--- config.mk ---
export PLATFORM = ihp-sg13g2
export DESIGN_NAME = ped_request_ctrl
export DESIGN_NICKNAME = d
export VERILOG_FILES = /design/src/rtl/ped_request_ctrl.sv
export SDC_FILE = /design/constraint.sdc
export NUM_CORES = 1
export LEC_CHECK = 0
export BUFFER_PORTS_ARGS = -buffer_cell sg13g2_buf_4
export CORE_UTILIZATION = 50
export CTS_CLUSTER_SIZE = 4
export DETAILED_ROUTE_END_ITERATION = 12
export GPL_TIMING_DRIVEN = 0
export PLACE_DENSITY = 0.81
export SLEW_MARGIN = 20
export SYNTH_ARGS = -nofsm -noshare
export SYNTH_HDL_FRONTEND = slang
export SYNTH_SLANG_ARGS = --single-unit
export TNS_END_PERCENT = 5
--- constraint.sdc ---
create_clock -name clk_i -period 0.97 [get_ports clk_i]
set_input_delay 0.194 -clock clk_i [delete_from_list [all_inputs] [get_ports clk_i]]
set_output_delay 0.194 -clock clk_i [all_outputs]
set_load 0.01 [all_outputs]
--- src/rtl/ped_request_ctrl.sv ---
// ped_request_ctrl
//   Turns a raw, bouncy pedestrian pushbutton into a clean request level for
//   the traffic light controller. The request is held until the light shows
//   red, and a cooldown window follows each served request.
//
// Ports
//   clk_i          system clock, rising edge
//   rst_ni         asynchronous active-low reset
//   button_raw_i   raw pushbutton (asynchronous to clk_i, bouncy)
//   red_i          red lamp from the traffic light; high = pedestrian phase served
//   request_o      registered pedestrian request level
//   busy_o         high while in cooldown
//   press_count_o  accepted request count, saturating at 255
module ped_request_ctrl #(
  parameter int unsigned DEBOUNCE_CYCLES = 4,   // 1..255
  parameter int unsigned COOLDOWN_CYCLES = 20   // 0..255
) (
  input  logic       clk_i,
  input  logic       rst_ni,
  input  logic       button_raw_i,
  input  logic       red_i,
  output logic       request_o,
  output logic       busy_o,
  output logic [7:0] press_count_o
);

  localparam logic [1:0] S_IDLE     = 2'd0;
  localparam logic [1:0] S_REQUEST  = 2'd1;
  localparam logic [1:0] S_SERVING  = 2'd2;
  localparam logic [1:0] S_COOLDOWN = 2'd3;

  localparam logic [7:0] DEB_N = 8'(DEBOUNCE_CYCLES);
  localparam logic [7:0] CD_N  = 8'(COOLDOWN_CYCLES);

  logic       sync_q1, sync_q2;
  logic [7:0] deb_cnt_q;
  logic       deb_lvl_q, deb_lvl_d1_q;
  logic       press_evt;
  logic [1:0] state_q, state_d;
  logic [7:0] cd_q, cd_d;

  // Two-flop synchroniser; nothing downstream sees button_raw_i directly.
  always_ff @(posedge clk_i or negedge rst_ni) begin
    if (!rst_ni) begin
      sync_q1 <= 1'b0;
      sync_q2 <= 1'b0;
    end else begin
      sync_q1 <= button_raw_i;
      sync_q2 <= sync_q1;
    end
  end

  // Debouncer: counter runs only while the synchronised level disagrees with
  // the debounced level; the level flips on the edge the count would hit N.
  always_ff @(posedge clk_i or negedge rst_ni) begin
    if (!rst_ni) begin
      deb_cnt_q    <= 8'd0;
      deb_lvl_q    <= 1'b0;
      deb_lvl_d1_q <= 1'b0;
    end else begin
      deb_lvl_d1_q <= deb_lvl_q;
      if (sync_q2 == deb_lvl_q) begin
        deb_cnt_q <= 8'd0;
      end else if (deb_cnt_q + 8'd1 == DEB_N) begin
        deb_lvl_q <= sync_q2;
        deb_cnt_q <= 8'd0;
      end else begin
        deb_cnt_q <= deb_cnt_q + 8'd1;
      end
    end
  end

  // One pulse per debounced rising edge, so a held button fires once.
  assign press_evt = deb_lvl_q & ~deb_lvl_d1_q;

  always_comb begin
    state_d = state_q;
    cd_d    = cd_q;
    case (state_q)
      S_IDLE:    if (press_evt) state_d = S_REQUEST;
      S_REQUEST: if (red_i) state_d = S_SERVING;
      S_SERVING: begin
        if (!red_i) begin
          if (COOLDOWN_CYCLES == 0) begin
            state_d = S_IDLE;
          end else begin
            state_d = S_COOLDOWN;
            cd_d    = CD_N;
          end
        end
      end
      default: begin
        // Leaving on the edge the count would reach zero keeps busy_o high
        // for exactly COOLDOWN_CYCLES cycles. Presses here are dropped,
        // including one landing on the exit edge.
        if (cd_q <= 8'd1) begin
          state_d = S_IDLE;
          cd_d    = 8'd0;
        end else begin
          cd_d = cd_q - 8'd1;
        end
      end
    endcase
  end

  // Outputs are registered from the next state so they switch on the same
  // edge as the FSM with no combinational path to the pins.
  always_ff @(posedge clk_i or negedge rst_ni) begin
    if (!rst_ni) begin
      state_q       <= S_IDLE;
      cd_q          <= 8'd0;
      request_o     <= 1'b0;
      busy_o        <= 1'b0;
      press_count_o <= 8'd0;
    end else begin
      state_q   <= state_d;
      cd_q      <= cd_d;
      request_o <= (state_d == S_REQUEST);
      busy_o    <= (state_d == S_COOLDOWN);
      if (state_q == S_IDLE && press_evt && press_count_o != 8'hFF)
        press_count_o <= press_count_o + 8'd1;
    end
  end

endmodule

--- ihp-sg13g2_excerpts/config.mk ---
# Some lines of ihp-sg13g2/config.mk
# The design's config.mk overrides what is set with ?=.
export DONT_USE_CELLS += \
sg13g2_lgcp_1 \
sg13g2_sighold \
sg13g2_slgcp_1 \
sg13g2_dfrbp_2
export IO_PLACER_V ?= Metal2
export IO_PLACER_H ?= Metal3
export MIN_ROUTING_LAYER    ?= Metal2
export MAX_ROUTING_LAYER    ?= Metal5
--- ihp-sg13g2_excerpts/tech.lef ---
# Some lines of ihp-sg13g2/lef/sg13g2_tech.lef
LAYER Metal2
  TYPE ROUTING ;
  DIRECTION VERTICAL ;
  PITCH 0.48 ;
  WIDTH 0.20 ;
END Metal2
LAYER Metal3
  TYPE ROUTING ;
  DIRECTION HORIZONTAL ;
  PITCH 0.42 ;
  WIDTH 0.20 ;
END Metal3
LAYER Metal4
  TYPE ROUTING ;
  DIRECTION VERTICAL ;
  PITCH 0.48 ;
  WIDTH 0.20 ;
END Metal4
LAYER Metal5
  TYPE ROUTING ;
  DIRECTION HORIZONTAL ;
  PITCH 0.42 ;
  WIDTH 0.20 ;
END Metal5
# Some lines of ihp-sg13g2/lef/sg13g2_stdcell.lef
SITE CoreSite
  CLASS CORE ;
  SIZE 0.48 BY 3.78 ;
END CoreSite
--- ihp-sg13g2_excerpts/setRC.tcl ---
# Some lines of ihp-sg13g2/setRC.tcl
# kohm/um and pF/um, for estimates until the routed wires are extracted.
set_layer_rc -layer Metal2 -resistance 2.53519E-03 -capacitance 1.69121E-04
set_layer_rc -layer Metal3 -resistance 1.54329E-03 -capacitance 1.82832E-04
set_layer_rc -layer Metal4 -resistance 6.31424E-04 -capacitance 1.66454E-04
set_layer_rc -layer Metal5 -resistance 6.84051E-04 -capacitance 8.57431E-05
set_wire_rc -signal -resistance 2.07259E-03 -capacitance 1.73072E-04
set_wire_rc -clock -resistance 2.48603E-03 -capacitance 1.44812E-04
--- ihp-sg13g2_excerpts/cells.lib ---
/* Parts of the Liberty data used for synthesis and timing (excerpt, values as in the source). It
   holds, for a selection of cell families, the type with the most instances after synthesis (run
   1). It also covers part of the worst setup path after layout (run 1). Delay tables are given for
   some arcs of that path. Further tables are examples, with their first few index points only.
   Other cells, attributes and tables are omitted. */
/* ihp-sg13g2/lib/sg13g2_stdcell_typ_1p20V_25C.lib */
library (sg13g2_stdcell_typ_1p20V_25C) {
  delay_model : table_lookup;
  capacitive_load_unit (1,pf);
  leakage_power_unit : "1pW";
  time_unit : "1ns";
  voltage_unit : "1V";
  nom_temperature : 25;
  nom_voltage : 1.2;
  operating_conditions (sg13g2_stdcell_typ_1p20V_25C) {
    process : 1;
    temperature : 25;
    voltage : 1.2;
  }
  lu_table_template (TIMING_DELAY_7x7ds1) {
    variable_1 : input_net_transition;
    variable_2 : total_output_net_capacitance;
  }
  power_lut_template (passive_POWER_7x1ds1) {
    variable_1 : input_transition_time;
  }
  cell (sg13g2_a21oi_1) {
    area : 9.072;
    cell_leakage_power : 114.477;
    pin (Y) {
      direction : "output";
      function : "!((A1*A2)+B1)";
      max_capacitance : 0.3;
    }
    pin (A1) {
      direction : "input";
      capacitance : 0.00301392;
    }
    pin (A2) {
      direction : "input";
      capacitance : 0.00304949;
    }
    pin (B1) {
      direction : "input";
      capacitance : 0.00287829;
    }
  }
  cell (sg13g2_dfrbpq_1) {
    area : 48.9888;
    cell_leakage_power : 510.516;
    pin (Q) {
      direction : "output";
      function : "IQ";
      max_capacitance : 0.3;
      timing () {
        related_pin : "CLK";
        timing_sense : non_unate;
        timing_type : rising_edge;
        cell_fall (TIMING_DELAY_7x7ds1) {
          index_1 ("0.0186, 0.0966, 0.174, 0.3294, 0.6408, 1.263, 2.5074");
          index_2 ("0.001, 0.0234, 0.039, 0.0648, 0.108, 0.18, 0.3");
          values ( \
            "0.154285, 0.209118, 0.243731, 0.300859, 0.396453, 0.555453, 0.820278", \
            "0.191894, 0.246853, 0.281603, 0.338701, 0.434144, 0.593605, 0.857955", \
            "0.217177, 0.272107, 0.306819, 0.363899, 0.459339, 0.618299, 0.883161", \
            "0.253708, 0.308658, 0.343414, 0.400468, 0.495945, 0.654813, 0.919667", \
            "0.304544, 0.359502, 0.394272, 0.451322, 0.546755, 0.705678, 0.97054", \
            "0.373717, 0.428682, 0.463415, 0.520528, 0.615938, 0.774976, 1.03977", \
            "0.460282, 0.51517, 0.549932, 0.607023, 0.702482, 0.861511, 1.12629" \
          );
        }
      }
    }
    pin (CLK) {
      direction : "input";
      capacitance : 0.00276968;
      internal_power () {
        rise_power (passive_POWER_7x1ds1) {
          index_1 ("0.0186, 0.0966, 0.174");
          values ( \
            "0.0110468, 0.0106605, 0.0106869" \
          );
        }
      }
    }
    pin (D) {
      direction : "input";
      capacitance : 0.00141962;
    }
    pin (RESET_B) {
      direction : "input";
      capacitance : 0.00508666;
    }
    ff (IQ,IQN) {
      clear : "RESET_B'";
      clocked_on : "CLK";
      next_state : "D";
    }
  }
  cell (sg13g2_nor2_1) {
    area : 7.2576;
    cell_leakage_power : 82.9235;
    pin (Y) {
      direction : "output";
      function : "!(A+B)";
      max_capacitance : 0.3;
    }
    pin (A) {
      direction : "input";
      capacitance : 0.00304068;
    }
    pin (B) {
      direction : "input";
      capacitance : 0.00291906;
    }
  }
  cell (sg13g2_nor4_2) {
    area : 21.7728;
    pin (Y) {
      direction : "output";
      function : "!(A+B+C+D)";
      max_capacitance : 0.6;
      timing () {
        related_pin : "A";
        timing_sense : negative_unate;
        timing_type : combinational;
        cell_rise (TIMING_DELAY_7x7ds1) {
          index_1 ("0.0186, 0.0966, 0.174, 0.3294, 0.6408, 1.263, 2.5074");
          index_2 ("0.001, 0.0468, 0.078, 0.1296, 0.216, 0.36, 0.6");
          values ( \
            "0.111204, 0.386114, 0.570494, 0.875226, 1.38517, 2.23498, 3.65122", \
            "0.13666, 0.41212, 0.597162, 0.9026, 1.41326, 2.26325, 3.67965", \
            "0.153314, 0.431654, 0.616906, 0.92241, 1.43355, 2.28362, 3.69974", \
            "0.175937, 0.465974, 0.651832, 0.95763, 1.47227, 2.31937, 3.73643", \
            "0.202236, 0.523651, 0.715443, 1.02435, 1.53574, 2.3867, 3.80406", \
            "0.226634, 0.61119, 0.819002, 1.14323, 1.66535, 2.51877, 3.93516", \
            "0.251214, 0.738489, 0.981652, 1.3404, 1.89618, 2.77534, 4.20275" \
          );
        }
      }
    }
    pin (A) {
      direction : "input";
      capacitance : 0.00575888;
    }
    pin (B) {
      direction : "input";
      capacitance : 0.00571716;
    }
    pin (C) {
      direction : "input";
      capacitance : 0.00567206;
    }
    pin (D) {
      direction : "input";
      capacitance : 0.00553397;
    }
  }
}
# After elaboration in Yosys (flattened, before gate mapping)
# Index checks and enable logic that the tools add are counted.
[totals]
regBits = 32
out_inout_bits = 10
word_cells = 42
[op_classes]
add_sub_neg = 3
n_lt_le_gt_ge = 1
n_eq_ne = 8
muxes = 10
n_bitwise = 4
reduce_logical = 6
[ops]
columns = ["cell", "count"]
rows = [
  ["8-bit two-way mux", 4],
  ["8-bit by 1-bit adder with 8-bit output, second input constant", 2],
  ["8-bit one-hot mux with 2 select lines", 1],
  ["8-bit by 3-bit equality test with 1-bit output, second input constant", 1],
  ["8-bit by 1-bit less-or-equal comparator with 1-bit output, second input constant", 1],
  ["2-bit two-way mux", 4],
  ["8-bit != test, second input constant", 1],
  ["8-bit by 1-bit subtractor with 8-bit output, second input constant", 1],
  ["2-bit one-hot mux with 3 select lines", 1],
  ["2-bit by 1-bit equality test with 1-bit output, second input constant", 2],
  ["2-bit equality test, second input constant", 2],
  ["2-bit AND reduction", 2],
  ["1-bit inverter", 3],
  ["1-bit logical AND", 2],
  ["2-bit zero test", 1],
  ["2-bit != test, second input constant", 1],
  ["2-bit OR reduction", 1],
  ["1-bit bitwise AND", 1],
  ["1-bit equality test", 1],
]

# Logic depth before layout (Yosys ltp)
# Gate-level depths: netlist (run 1).
[logic_depth]
depth_word = 5
ltp_mapped = 5
mapped_depth_nobuf = 4

# Worst setup path after synthesis (run 1)
# Ideal clock, no wire load.
[synth_path]
path_type = "flip-flop to flip-flop"
start = "reg deb_lvl_q"
end = "reg press_count_o[6]"
setup_time_ns = 0.122
t_arrival_ns = 0.900
t_required_ns = 0.848
setup_slack_ns = -0.052
stages_incl_launch_ff = 5
n_path_buf = 0
period_less_slack_ns = 1.022
cell_sequence = "dfrbpq_1 inv_4 nor4_2 and4_1 mux2_1"
[synth_via]
elab_chain_len = 3
[synth_lines]
columns = ["item", "line_no", "rtl"]
rows = [
  ["from (decl)", "37", "logic deb_lvl_q, deb_lvl_d1_q;"],
  ["from (signal assigned)", "65", "deb_lvl_q <= sync_q2;"],
  ["1-bit bitwise AND", "74", "assign press_evt = deb_lvl_q & ~deb_lvl_d1_q;"],
  ["1-bit logical AND (2 in series)", "120", "if (state_q == S_IDLE && press_evt && press_count_o != 8'hFF)"],
  ["to (signal assigned)", "121", "press_count_o <= press_count_o + 8'd1;"],
  ["to (decl)", "24", "output logic [7:0] press_count_o"],
]
# Every way passes these cells.
# A chain may end at the register's enable or synchronous reset.

# Worst setup path after layout (run 1)
[layout_path]
start = "reg cd_q[2]"
end = "reg state_q[0]"
[layout_via]
elab_chain_len = 3
[layout_lines]
columns = ["item", "line_no", "rtl"]
rows = [
  ["from (decl)", "40", "logic [7:0] cd_q, cd_d;"],
  ["from (signal assigned)", "111", "cd_q <= 8'd0;"],
  ["from (signal assigned)", "117", "cd_q <= cd_d;"],
  ["8-bit by 1-bit less-or-equal comparator with 1-bit output", "96", "if (cd_q <= 8'd1) begin"],
  ["2-bit two-way mux", "96", ""],
  ["2-bit one-hot mux with 3 select lines", "79", "case (state_q)"],
  ["via state_d[0]", "39", "logic [1:0] state_q, state_d;"],
  ["to (signal assigned)", "116", "state_q <= state_d;"],
  ["to (decl)", "39", ""],
]
# The timed path passes the listed nets, and every way through them passes these cells.

# The excerpt's cells in the synthesized netlist (run 1)
[synth_cells_by_type]
columns = ["cell_type", "count", "area_um2"]
rows = [
  ["dfrbpq_1", 32, 1567.6],
  ["nor2_1", 14, 101.6],
  ["a21oi_1", 13, 117.9],
  ["nor4_2", 1, 21.8],
  ["other types (20)", 84, 870.9],
  ["total", 144, 2679.8],
]

# Worst setup path after layout (run 1), arc by arc
# Loads are pin plus wire capacitance. Wire resistance can move a delay away from a plain table lookup.
[layout_launch]
path_type = "flip-flop to flip-flop"
launch_clock_arrival_ns = 0.2171
[layout_arcs]
columns = ["cell_type", "pins", "edge_in_out", "input_wire_delay_ns", "input_slew_ns", "load_cap_pF", "arc_delay_ns", "out_arrival_ns"]
rows = [
  ["dfrbpq_1", "CLK->Q", "rise->fall", 0.0000, 0.0408, 0.0309, 0.2362, 0.4533],
  ["nor4_2", "A->Y", "fall->rise", 0.0007, 0.1003, 0.0145, 0.2189, 0.6728],
  ["and2_1", "A->X", "rise->rise", 0.0000, 0.1847, 0.0169, 0.1718, 0.8446],
  ["a21oi_1", "A2->Y", "rise->fall", 0.0002, 0.0817, 0.0038, 0.0799, 0.9248],
  ["or3_2", "A->X", "fall->fall", 0.0000, 0.0528, 0.0027, 0.1824, 1.1072],
]
[layout_capture]
t_arrival_ns = 1.1072
t_required_ns = 1.0703
setup_slack_ns = -0.0369

==> impl_metrics.yaml, run 1 <==
setup_path:
  crit_end_element: "flop"
  cp_slowest_stage_delay_ps: 240
  setup.worst_path.class: "reg2reg"
  cp_slowest_cell: "sg13g2_dfrbpq_1"
  worstPathCellList: "nor4_2, and2_1, a21oi_1, or3_2"
  worstPathRequired_ps: 1070
  worst_setup_slack_for_register_to_register_paths_ps: -40
  timing.critical_path.fanout_max: 5
  timing.critical_path.from_type: "flop"
  crit_arrival_ps: 1110
  ff2ff_path_depth: 4
route:
  dr.pass1.iters: 4
  num_vias: 1202
  drc_errors: 0
  detail_route.vias_per_cell: 6.394
  antenna_left: 0
  routed_wire_length_per_instance_um: 23.69
  number_of_drc_markers_after_the_initial_detailed_route_iteration: 104
  wl_mm: 4.453
sta:
  worst_clock_skew_ps: 5.004
  setup_ws_ps: -36.87
  setup_viol: 2
  hold_viol: 0
  timing_worst_slew_pin_value_ps: 311.5
  rsz0062_at_grt: "true"
  slew_headroom: 0.8758
  fanout_violations: 0
  layout_min_cycle_time_ps: 1007
  maxSlewViolCount: 0
  final_min_period_over_clock_period: 1.038
  max_freq_ghz: 0.9932
yosys:
  count_of_state_elements_after_synthesis: 32
  synth_flop_cell: "sg13g2_dfrbpq_1"
  synth-warning-count: 1
  synth.net_count: 148
  yosys.cell_types.count: 24
  post_syn_area_um2: 2680
  ys_seq_area_frac: 0.5850
  avgSynthCellArea_um2: 18.61
  synthCells: 144
outcome:
  violations_in_the_final_reports: "setup timing"
  run_status: "complete, but fails checks"
placed_design:
  portBuffers: 13
  routabilityCongestion: 0.4572
  dp_hpwl_mm: 2.980
  dpl_worst_slack_ps: -93.70
cells_and_area:
  n_diodes: 0
  fin_util: 0.6512
  flow.area_growth_from_synthesis_pct: 19.84
  nNetsFinal: 187
  fraction_of_final_layout_cells_sized_beyond_drive_strength_1: 0.2021
  layout_common_cells: "sg13g2_dfrbpq_1, sg13g2_buf_4, sg13g2_buf_1"
  layout_commonest_cell: "sg13g2_dfrbpq_1"
floorplanning:
  die-area_um2: 11710
  design.core.area_um2: 4932
  tapCellCount: 0
  initial_util: 0.5434
  die_height_um: 108.2
  die_width_um: 108.2
  io_pins: 14
  rows: 18
global_route:
  grt_overflow_total: 0
  first_pass_grt_wire_length_mm: 7.394
  grt_max_degree: 9
  grt_antenna_before_repair: 0
  first_global_vias: 1204
  gr-usage-all-layers: 0.05648
power_and_ir_drop:
  total_power_mw: 4.036
  clkPwrFrac: 0.185
  power.sequential.fraction: 0.606
  power.net_switching_mw: 1.001
  cellPowerDensity_nw_per_um2: 1257
  vdd.ir_drop.worst_mv: 8.121
  cell_internal_pwr_mw: 3.035
  power_leakage_nw: 128.6
  combinational_group_share_of_total_power: 0.210
  sw_frac_of_total: 0.2480
clock_tree:
  clock-root-buffer: "sg13g2_buf_4"
  cts_hold_repair.buffers: 0
  cts-htree-levels: 3
  clock_path_buffers: 2
  numCtsBuffers: 9
  clk_latency_ps: 220
  worst_setup_hold_path_clk_slew_ps: 40
  clock_tree_from_tritoncts: "done"
  cts.sink_count: 32
worst_hold_path:
  hold_path_depth: 1
  hold_path.class: "in2reg"
run:
  maxCapViolCount: 0
==> critical path, delay by kind of cell, from the launching register on <==
family             cells  cell delay, ps
and+or+nand+nor        3             570
AOI/OAI and AO/OA      1              80
DFF                    1             240
==> what timing repair did <==
item	in CTS	in global routing
setup endpoints to repair	13	18
setup buffers	4	3
pin swaps	1	3
resized for setup	7	4
==> final timing paths <==
check	from	to
setup / recovery	cd_q[2]$_DFFE_PN0P_	state_q[0]$_DFF_PN0_
hold / removal	button_raw_i	sync_q1$_DFF_PN0_
max in group asynchronous	rst_ni	deb_cnt_q[1]$_DFF_PN0_
setup reg to reg	cd_q[2]$_DFFE_PN0P_	state_q[0]$_DFF_PN0_
min in group asynchronous	rst_ni	state_q[1]$_DFF_PN0_
hold reg to reg	sync_q1$_DFF_PN0_	sync_q2$_DFF_PN0_
==> cell usage after synthesis (all sizes together) (2+ instances only) <==
| library cell | count | area share |
|---|---|---|
| a21o | 6 | 0.028 |
| nand2 | 11 | 0.030 |
| a21oi | 13 | 0.044 |
| and4 | 3 | 0.016 |
| inv | 9 | 0.020 |
| nand3 | 4 | 0.014 |
| nor2b | 2 | 0.0068 |
| xnor2 | 7 | 0.038 |
| buf | 2 | 0.0054 |
| mux2 | 6 | 0.041 |
| nor2 | 14 | 0.038 |
| o21ai | 10 | 0.034 |
| nand2b | 3 | 0.010 |
| nor3 | 5 | 0.017 |
| and2 | 5 | 0.017 |
| nor4 | 4 | 0.020 |
| dfrbpq | 32 | 0.58 |
| nand4 | 5 | 0.020 |
==> cell type report <==
| cell class | count | area (um^2) |
|---|---|---|
| Buffer | 2 | 14.52 |
| Clock buffer | 16 | 181.4 |
| Sequential cell | 32 | 1569 |
| Fill cell | 230 | 1720 |
| Timing Repair Buffer | 28 | 304.8 |
| Multi-Input combinational cell | 101 | 1087 |
| Inverter | 9 | 54.43 |
==> metal layers <==
metal   track usage  vias to the layer above  wire (um)
Metal3      0.07515                       50       1772
Metal5            0                        -          0
Metal2       0.1594                      544       2378
Metal4     0.003221                        0        302
Metal1            -                      608          -
==> state kept, by name (all words and copies together), names as in the netlist <==
signal         cells
press_count_o      8
sync_q1            1
deb_cnt_q          8
cd_q               8
state_q            2
sync_q2            1
deb_lvl_q          1
request_o          1
busy_o             1
deb_lvl_d1_q       1
==> power by group through the flow <==
stage	registers, mW	clock network (mW)	logic [mW]
after CTS	2.42	0.770	0.799
after floorplan	2.39	0	0.519
after detailed placement	2.44	0	0.759
final	2.44	0.745	0.846
after global routing	2.48	0.837	0.942
after global placement	2.42	0	0.709
==> kinds of logic (layout without fill, tap and decap cells) <==
group | count (synthesis) | in the layout | share of synthesized area
flops | 32 | 32 | 0.5850
buf+inv | 11 | 55 | 0.02573
compound gates | 30 | 30 | 0.1103
mux | 6 | 6 | 0.04130
xor+xnor | 8 | 8 | 0.04333
simple gates | 57 | 57 | 0.1943
==> through the flow <==
stage                     hold slack (ps)  instances  setup TNS (ps)  area (um^2)
final                               67.44        188          -41.83         3211
after global routing                38.15        188          -520.4         3211
after detailed placement            184.2        165          -600.8         2928
after CTS                           56.07        185          -50.83         3166
after global placement              184.8        157          -299.5         2870
after floorplan                     183.6        144               0         2682
Power figures use the tool's default switching activity.
==> inputs of run 2 (changes only) <==
--- a/config.mk
+++ b/config.mk
@@ -5,9 +5,9 @@
 export SDC_FILE = /design/constraint.sdc
 export NUM_CORES = 1
 export LEC_CHECK = 0
-export BUFFER_PORTS_ARGS = -buffer_cell sg13g2_buf_4
+export BUFFER_PORTS_ARGS = -buffer_cell sg13g2_buf_2
 export CORE_UTILIZATION = 50
-export CTS_CLUSTER_SIZE = 4
+export CTS_CLUSTER_SIZE = 7
 export DETAILED_ROUTE_END_ITERATION = 12
 export GPL_TIMING_DRIVEN = 0
 export PLACE_DENSITY = 0.81
==> impl_metrics.yaml, run 2 (synthesis results as in run 1) <==
outcome:
  run_status: "complete, but fails checks"
  violations_in_the_final_reports: "setup timing"
global_route:
  first_pass_grt_wire_length_mm: 7.200
  gr-usage-all-layers: 0.05570
  first_global_vias: 1184
  grt_antenna_before_repair: 0
  grt_overflow_total: 0
  grt_max_degree: 9
sta:
  hold_viol: 0
  fanout_violations: 0
  setup_ws_ps: -25.32
  setup_viol: 2
  rsz0062_at_grt: "true"
  max_freq_ghz: 1.005
  slew_headroom: 0.8812
  final_min_period_over_clock_period: 1.026
  setup_tns_ps: -33.63
  layout_min_cycle_time_ps: 995.3
  timing_worst_slew_pin_value_ps: 298.0
  maxSlewViolCount: 0
  worst_clock_skew_ps: 2.360
clock_tree:
  clk_latency_ps: 220
  clock_path_buffers: 2
  clock_tree_from_tritoncts: "done"
  worst_setup_hold_path_clk_slew_ps: 40
  numCtsBuffers: 9
  clock-root-buffer: "sg13g2_buf_4"
  cts.sink_count: 32
  cts_hold_repair.buffers: 0
  cts-htree-levels: 3
cells_and_area:
  fraction_of_final_layout_cells_sized_beyond_drive_strength_1: 0.2324
  flow.area_growth_from_synthesis_pct: 16.86
  design_area_um2: 3132
  reg_top3: "cd_q x8, deb_cnt_q x8, press_count_o x8"
  nNetsFinal: 184
  n_diodes: 0
  layout_common_cells: "sg13g2_dfrbpq_1, sg13g2_buf_1, sg13g2_buf_2"
  n_fill_cell: 236
  layout_commonest_cell: "sg13g2_dfrbpq_1"
placed_design:
  routabilityCongestion: 0.4629
  place_area_um2: 2858
  portBuffers: 13
  dp_hpwl_mm: 2.985
floorplanning:
  die_width_um: 108.2
  io_pins: 14
  initial_util: 0.5434
  tapCellCount: 0
  design.core.area_um2: 4932
  die_height_um: 108.2
  rows: 18
  die-area_um2: 11710
power_and_ir_drop:
  clkPwrFrac: 0.189
  total_power_mw: 3.970
  cell_internal_pwr_mw: 3.006
  combinational_group_share_of_total_power: 0.197
  vdd.ir_drop.worst_mv: 7.246
  cellPowerDensity_nw_per_um2: 1268
  power.net_switching_uw: 964.1
  sw_frac_of_total: 0.2428
  power.sequential.fraction: 0.614
  power_leakage_nw: 130.7
setup_path:
  crit_end_element: "flop"
  timing.critical_path.fanout_max: 6
  timing.critical_path.from_type: "flop"
  critical_path.top_delay_family: "simple AND/OR/NAND/NOR gates"
  cp_slowest_stage_delay_ps: 190
  worstPathCellList: "nor4_2, buf_2, and4_1, mux2_1"
  number_of_buffers_and_inverters_on_the_critical_path: 1
  worst_setup_slack_for_register_to_register_paths_ps: -30
  crit_arrival_ps: 1100
  worstPathRequired_ps: 1070
  setup.worst_path.class: "reg2reg"
  cp_slowest_cell: "sg13g2_dfrbpq_2"
route:
  wl_mm: 4.159
  routed_wire_length_per_instance_um: 22.48
  dr.pass1.iters: 4
  detail_route.vias_per_cell: 6.200
  num_vias: 1147
  drc_errors: 0
  number_of_drc_markers_after_the_initial_detailed_route_iteration: 73
  antenna_left: 0
worst_hold_path:
  hold_path.class: "in2reg"
run:
  maxCapViolCount: 0
==> run 2: cell count changes in the layout (fill, tap and decap cells not counted), sizes merged <==
cell,change
buf,-3
==> run 2: area by class of cell <==
| type | count | area [um^2] | share of cell area |
|---|---|---|---|
| timing repair buffer | 25 | 212.3 | 0.06779 |
| buffer | 2 | 14.52 | 0.004635 |
| inverter | 9 | 54.43 | 0.01738 |
| clock buffer | 16 | 181.4 | 0.05794 |
| sequential | 32 | 1573 | 0.5023 |
| multi-input combinational | 101 | 1096 | 0.3499 |
==> run 2: power by group through the flow <==
stage,Sequential (mW),Clock (mW),Combinational [mW]
after detailed placement,2.43,0,0.726
final,2.44,0.749,0.783
after global routing,2.48,0.826,0.889
after floorplan,2.39,0,0.519
after global placement,2.41,0,0.678
after CTS,2.43,0.761,0.756
==> run 2: final timing paths <==
kind	from	end	cells after the start
setup / recovery	state_q[0]$_DFF_PN0_	press_count_o[6]$_DFFE_PN0P_	4
hold / removal	button_raw_i	sync_q1$_DFF_PN0_	1
setup reg to reg	state_q[0]$_DFF_PN0_	press_count_o[6]$_DFFE_PN0P_	4
hold reg to reg	sync_q1$_DFF_PN0_	sync_q2$_DFF_PN0_	0
max in group asynchronous	rst_ni	busy_o$_DFF_PN0_	4
min in group asynchronous	rst_ni	press_count_o[4]$_DFFE_PN0P_	2
==> run 2: timing repair <==
item                       4_1_cts  5_1_grt
setup endpoints to repair       13       17
cloned                           0        0
gates resized for setup          9        6
pin swaps                        1        2
setup buffers                    2        2
==> run 2: stage by stage <==
step / setup slack (ps) / util / cells / hold slack, ps
5_1_grt: -82.82 / 0.6350 / 185 / 38.77
4_1_cts: -22.32 / 0.6269 / 183 / 54.36
6_report: -25.32 / 0.6350 / 185 / 59.71
3_3_place_gp: -93.01 / 0.5677 / 157 / 186.5
2_1_floorplan: 12.36 / - / 144 / 183.6
3_5_place_dp: -96.76 / 0.5795 / 165 / 185.9
==> run 2: worst register-to-register path: stages, from the launching register on <==
cell             delay, ps
sg13g2_dfrbpq_2        190
sg13g2_nor4_2          190
sg13g2_buf_2           150
sg13g2_and4_1          170
sg13g2_mux2_1          170
==> run 2: layer usage <==
metal   vias to the layer above  wire length [um]  GRT usage  part of all wire
Metal1                      607                 -          -                 -
Metal2                      509              2306     0.1554              0.55
Metal3                       29              1739    0.07784              0.42
Metal4                        2               110          0             0.026
Metal5                        -                 1          0           0.00024
==> inputs of run 3 (changes only) <==
--- a/config.mk
+++ b/config.mk
@@ -10,7 +10,7 @@
 export CTS_CLUSTER_SIZE = 7
 export DETAILED_ROUTE_END_ITERATION = 12
 export GPL_TIMING_DRIVEN = 0
-export PLACE_DENSITY = 0.81
+export PLACE_DENSITY = 0.78
 export SLEW_MARGIN = 20
 export SYNTH_ARGS = -nofsm -noshare
 export SYNTH_HDL_FRONTEND = slang
==> impl_metrics.yaml, run 3 (synthesis results as in run 1) <==
outcome:
  run_status: "complete, but fails checks"
  violations_in_the_final_reports: "setup timing"
setup_path:
  timing.critical_path.from_type: "flop"
  ff2ff_path_depth: 5
  reg2reg_to: "press_count_o[6]$_DFFE_PN0P_"
  crit-reg2reg-launch: "deb_lvl_q$_DFFE_PN0P_"
  setup.worst_path.class: "reg2reg"
  timing.critical_path.fanout_max: 6
  crit_end_element: "flop"
  worstPathRequired_ps: 1070
  crit_arrival_ps: 1070
  worst_setup_slack_for_register_to_register_paths_ps: -4
route:
  routed_wire_length_per_instance_um: 23.16
  metal3_wirelength_mm: 1.725
  wire_length_the_detailed_router_placed_on_metal2_mm: 2.347
  wl_metal4_um: 234
  antenna_left: 0
  detail_route.vias_per_cell: 6.280
  wl_mm: 4.308
  dr.pass1.iters: 4
  num_vias: 1168
  drc_errors: 0
  number_of_drc_markers_after_the_initial_detailed_route_iteration: 136
sta:
  timing_worst_slew_pin_value_ps: 349.1
  fanout_violations: 0
  maxSlewViolCount: 0
  max_freq_ghz: 1.027
  slew_headroom: 0.8608
  worst_clock_skew_ps: 4.932
  layout_min_cycle_time_ps: 973.5
  final_min_period_over_clock_period: 1.004
  setup_viol: 2
  hold_viol: 0
  setup_ws_ps: -3.528
  rsz0062_at_grt: "true"
worst_hold_path:
  hold_path_startpoint: "button_raw_i"
  worstHoldEndpoint: "sync_q1$_DFF_PN0_"
  hold_path.class: "in2reg"
  hold_path_depth: 1
floorplanning:
  rows: 18
  die-area_um2: 11710
  tapCellCount: 0
  die_height_um: 108.2
  die_width_um: 108.2
  design.core.area_um2: 4932
  initial_util: 0.5434
  io_pins: 14
clock_tree:
  cts.sink_count: 32
  clock_tree_from_tritoncts: "done"
  numCtsBuffers: 9
  clock-root-buffer: "sg13g2_buf_4"
  clk_latency_ps: 220
  clock_path_buffers: 2
  worst_setup_hold_path_clk_slew_ps: 40
  cts-htree-levels: 3
global_route:
  gr-usage-all-layers: 0.05553
  grt_max_degree: 9
  first_global_vias: 1166
  grt_overflow_total: 0
  grt_antenna_before_repair: 0
  first_pass_grt_wire_length_mm: 7.113
cells_and_area:
  nNetsFinal: 185
  n_diodes: 0
  fraction_of_final_layout_cells_sized_beyond_drive_strength_1: 0.2312
  flow.area_growth_from_synthesis_pct: 17.67
  layout_common_cells: "sg13g2_dfrbpq_1, sg13g2_buf_1, sg13g2_buf_2"
  reg_top3: "cd_q x8, deb_cnt_q x8, press_count_o x8"
  design_area_um2: 3153
  layout_commonest_cell: "sg13g2_dfrbpq_1"
run:
  maxCapViolCount: 0
power_and_ir_drop:
  vdd.ir_drop.worst_mv: 6.826
  total_power_mw: 3.993
  cellPowerDensity_nw_per_um2: 1266
  power_leakage_nw: 131.2
placed_design:
  dpl_worst_slack_ps: -108.3
  portBuffers: 13
  place_area_um2: 2858
  dp_hpwl_mm: 2.968
  routabilityCongestion: 0.4570
-- run 3: changes by cell type in the layout (fill, tap and decap cells not counted), sizes merged --
cell  previous run  this run
buf             43        44
-- run 3: how the worst max path moves through the flow --
stage,slack [ps],start,end
floorplan,10,state_q[0]$_DFF_PN0_,press_count_o[6]$_DFFE_PN0P_
global placement,-110,state_q[0]$_DFF_PN0_,press_count_o[6]$_DFFE_PN0P_
detailed placement,-110,state_q[0]$_DFF_PN0_,press_count_o[6]$_DFFE_PN0P_
CTS,-20,deb_lvl_q$_DFFE_PN0P_,press_count_o[6]$_DFFE_PN0P_
global route,-70,deb_lvl_q$_DFFE_PN0P_,press_count_o[6]$_DFFE_PN0P_
finish,-4,deb_lvl_q$_DFFE_PN0P_,press_count_o[6]$_DFFE_PN0P_
-- run 3: through the flow --
step	util	instances	setup TNS, ps	hold slack [ps]
after detailed placement	0.5795	165	-676.5	186.0
final	0.6394	186	-7.050	64.93
after floorplan	-	144	0	183.6
after global routing	0.6394	186	-360.9	39.68
after global placement	0.5677	157	-343.8	184.5
after CTS	0.6288	184	-28.48	57.11
-- run 3: repair_timing --
action                     4_1_cts  5_1_grt
hold buffers                     0        0
pin swaps                        2        2
setup buffers                    3        2
gates resized for setup          9        8
setup endpoints to repair       13       19
-- run 3: cell type report --
cell class	count	area, um^2
inverters	9	54.43
flip-flops and latches	32	1571
repair buffers	26	232.2
clock buffers	16	181.4
fillers	232	1778
multi-input cells	101	1100
plain buffers	2	14.52
-- run 3: per-layer routing --
layer | share of wire | GRT usage | vias up
Metal1 | - | - | 614
Metal2 | 0.54 | 0.1582 | 513
Metal3 | 0.40 | 0.07335 | 41
Metal4 | 0.054 | 0.002415 | 0
Metal5 | 0 | 0 | -
-- run 3: worst max-delay path, cell delays in order, from the launching register on --
cell and delay (ps):
sg13g2_dfrbpq_2 220, sg13g2_inv_4 30, sg13g2_nor4_2 120, sg13g2_buf_2 130
sg13g2_and4_1 180, sg13g2_mux2_1 180
-- run 3: report_power, final --
part,internal [mW],switching (mW)
registers,2.21,0.226
logic,0.383,0.436
clock network,0.420,0.316
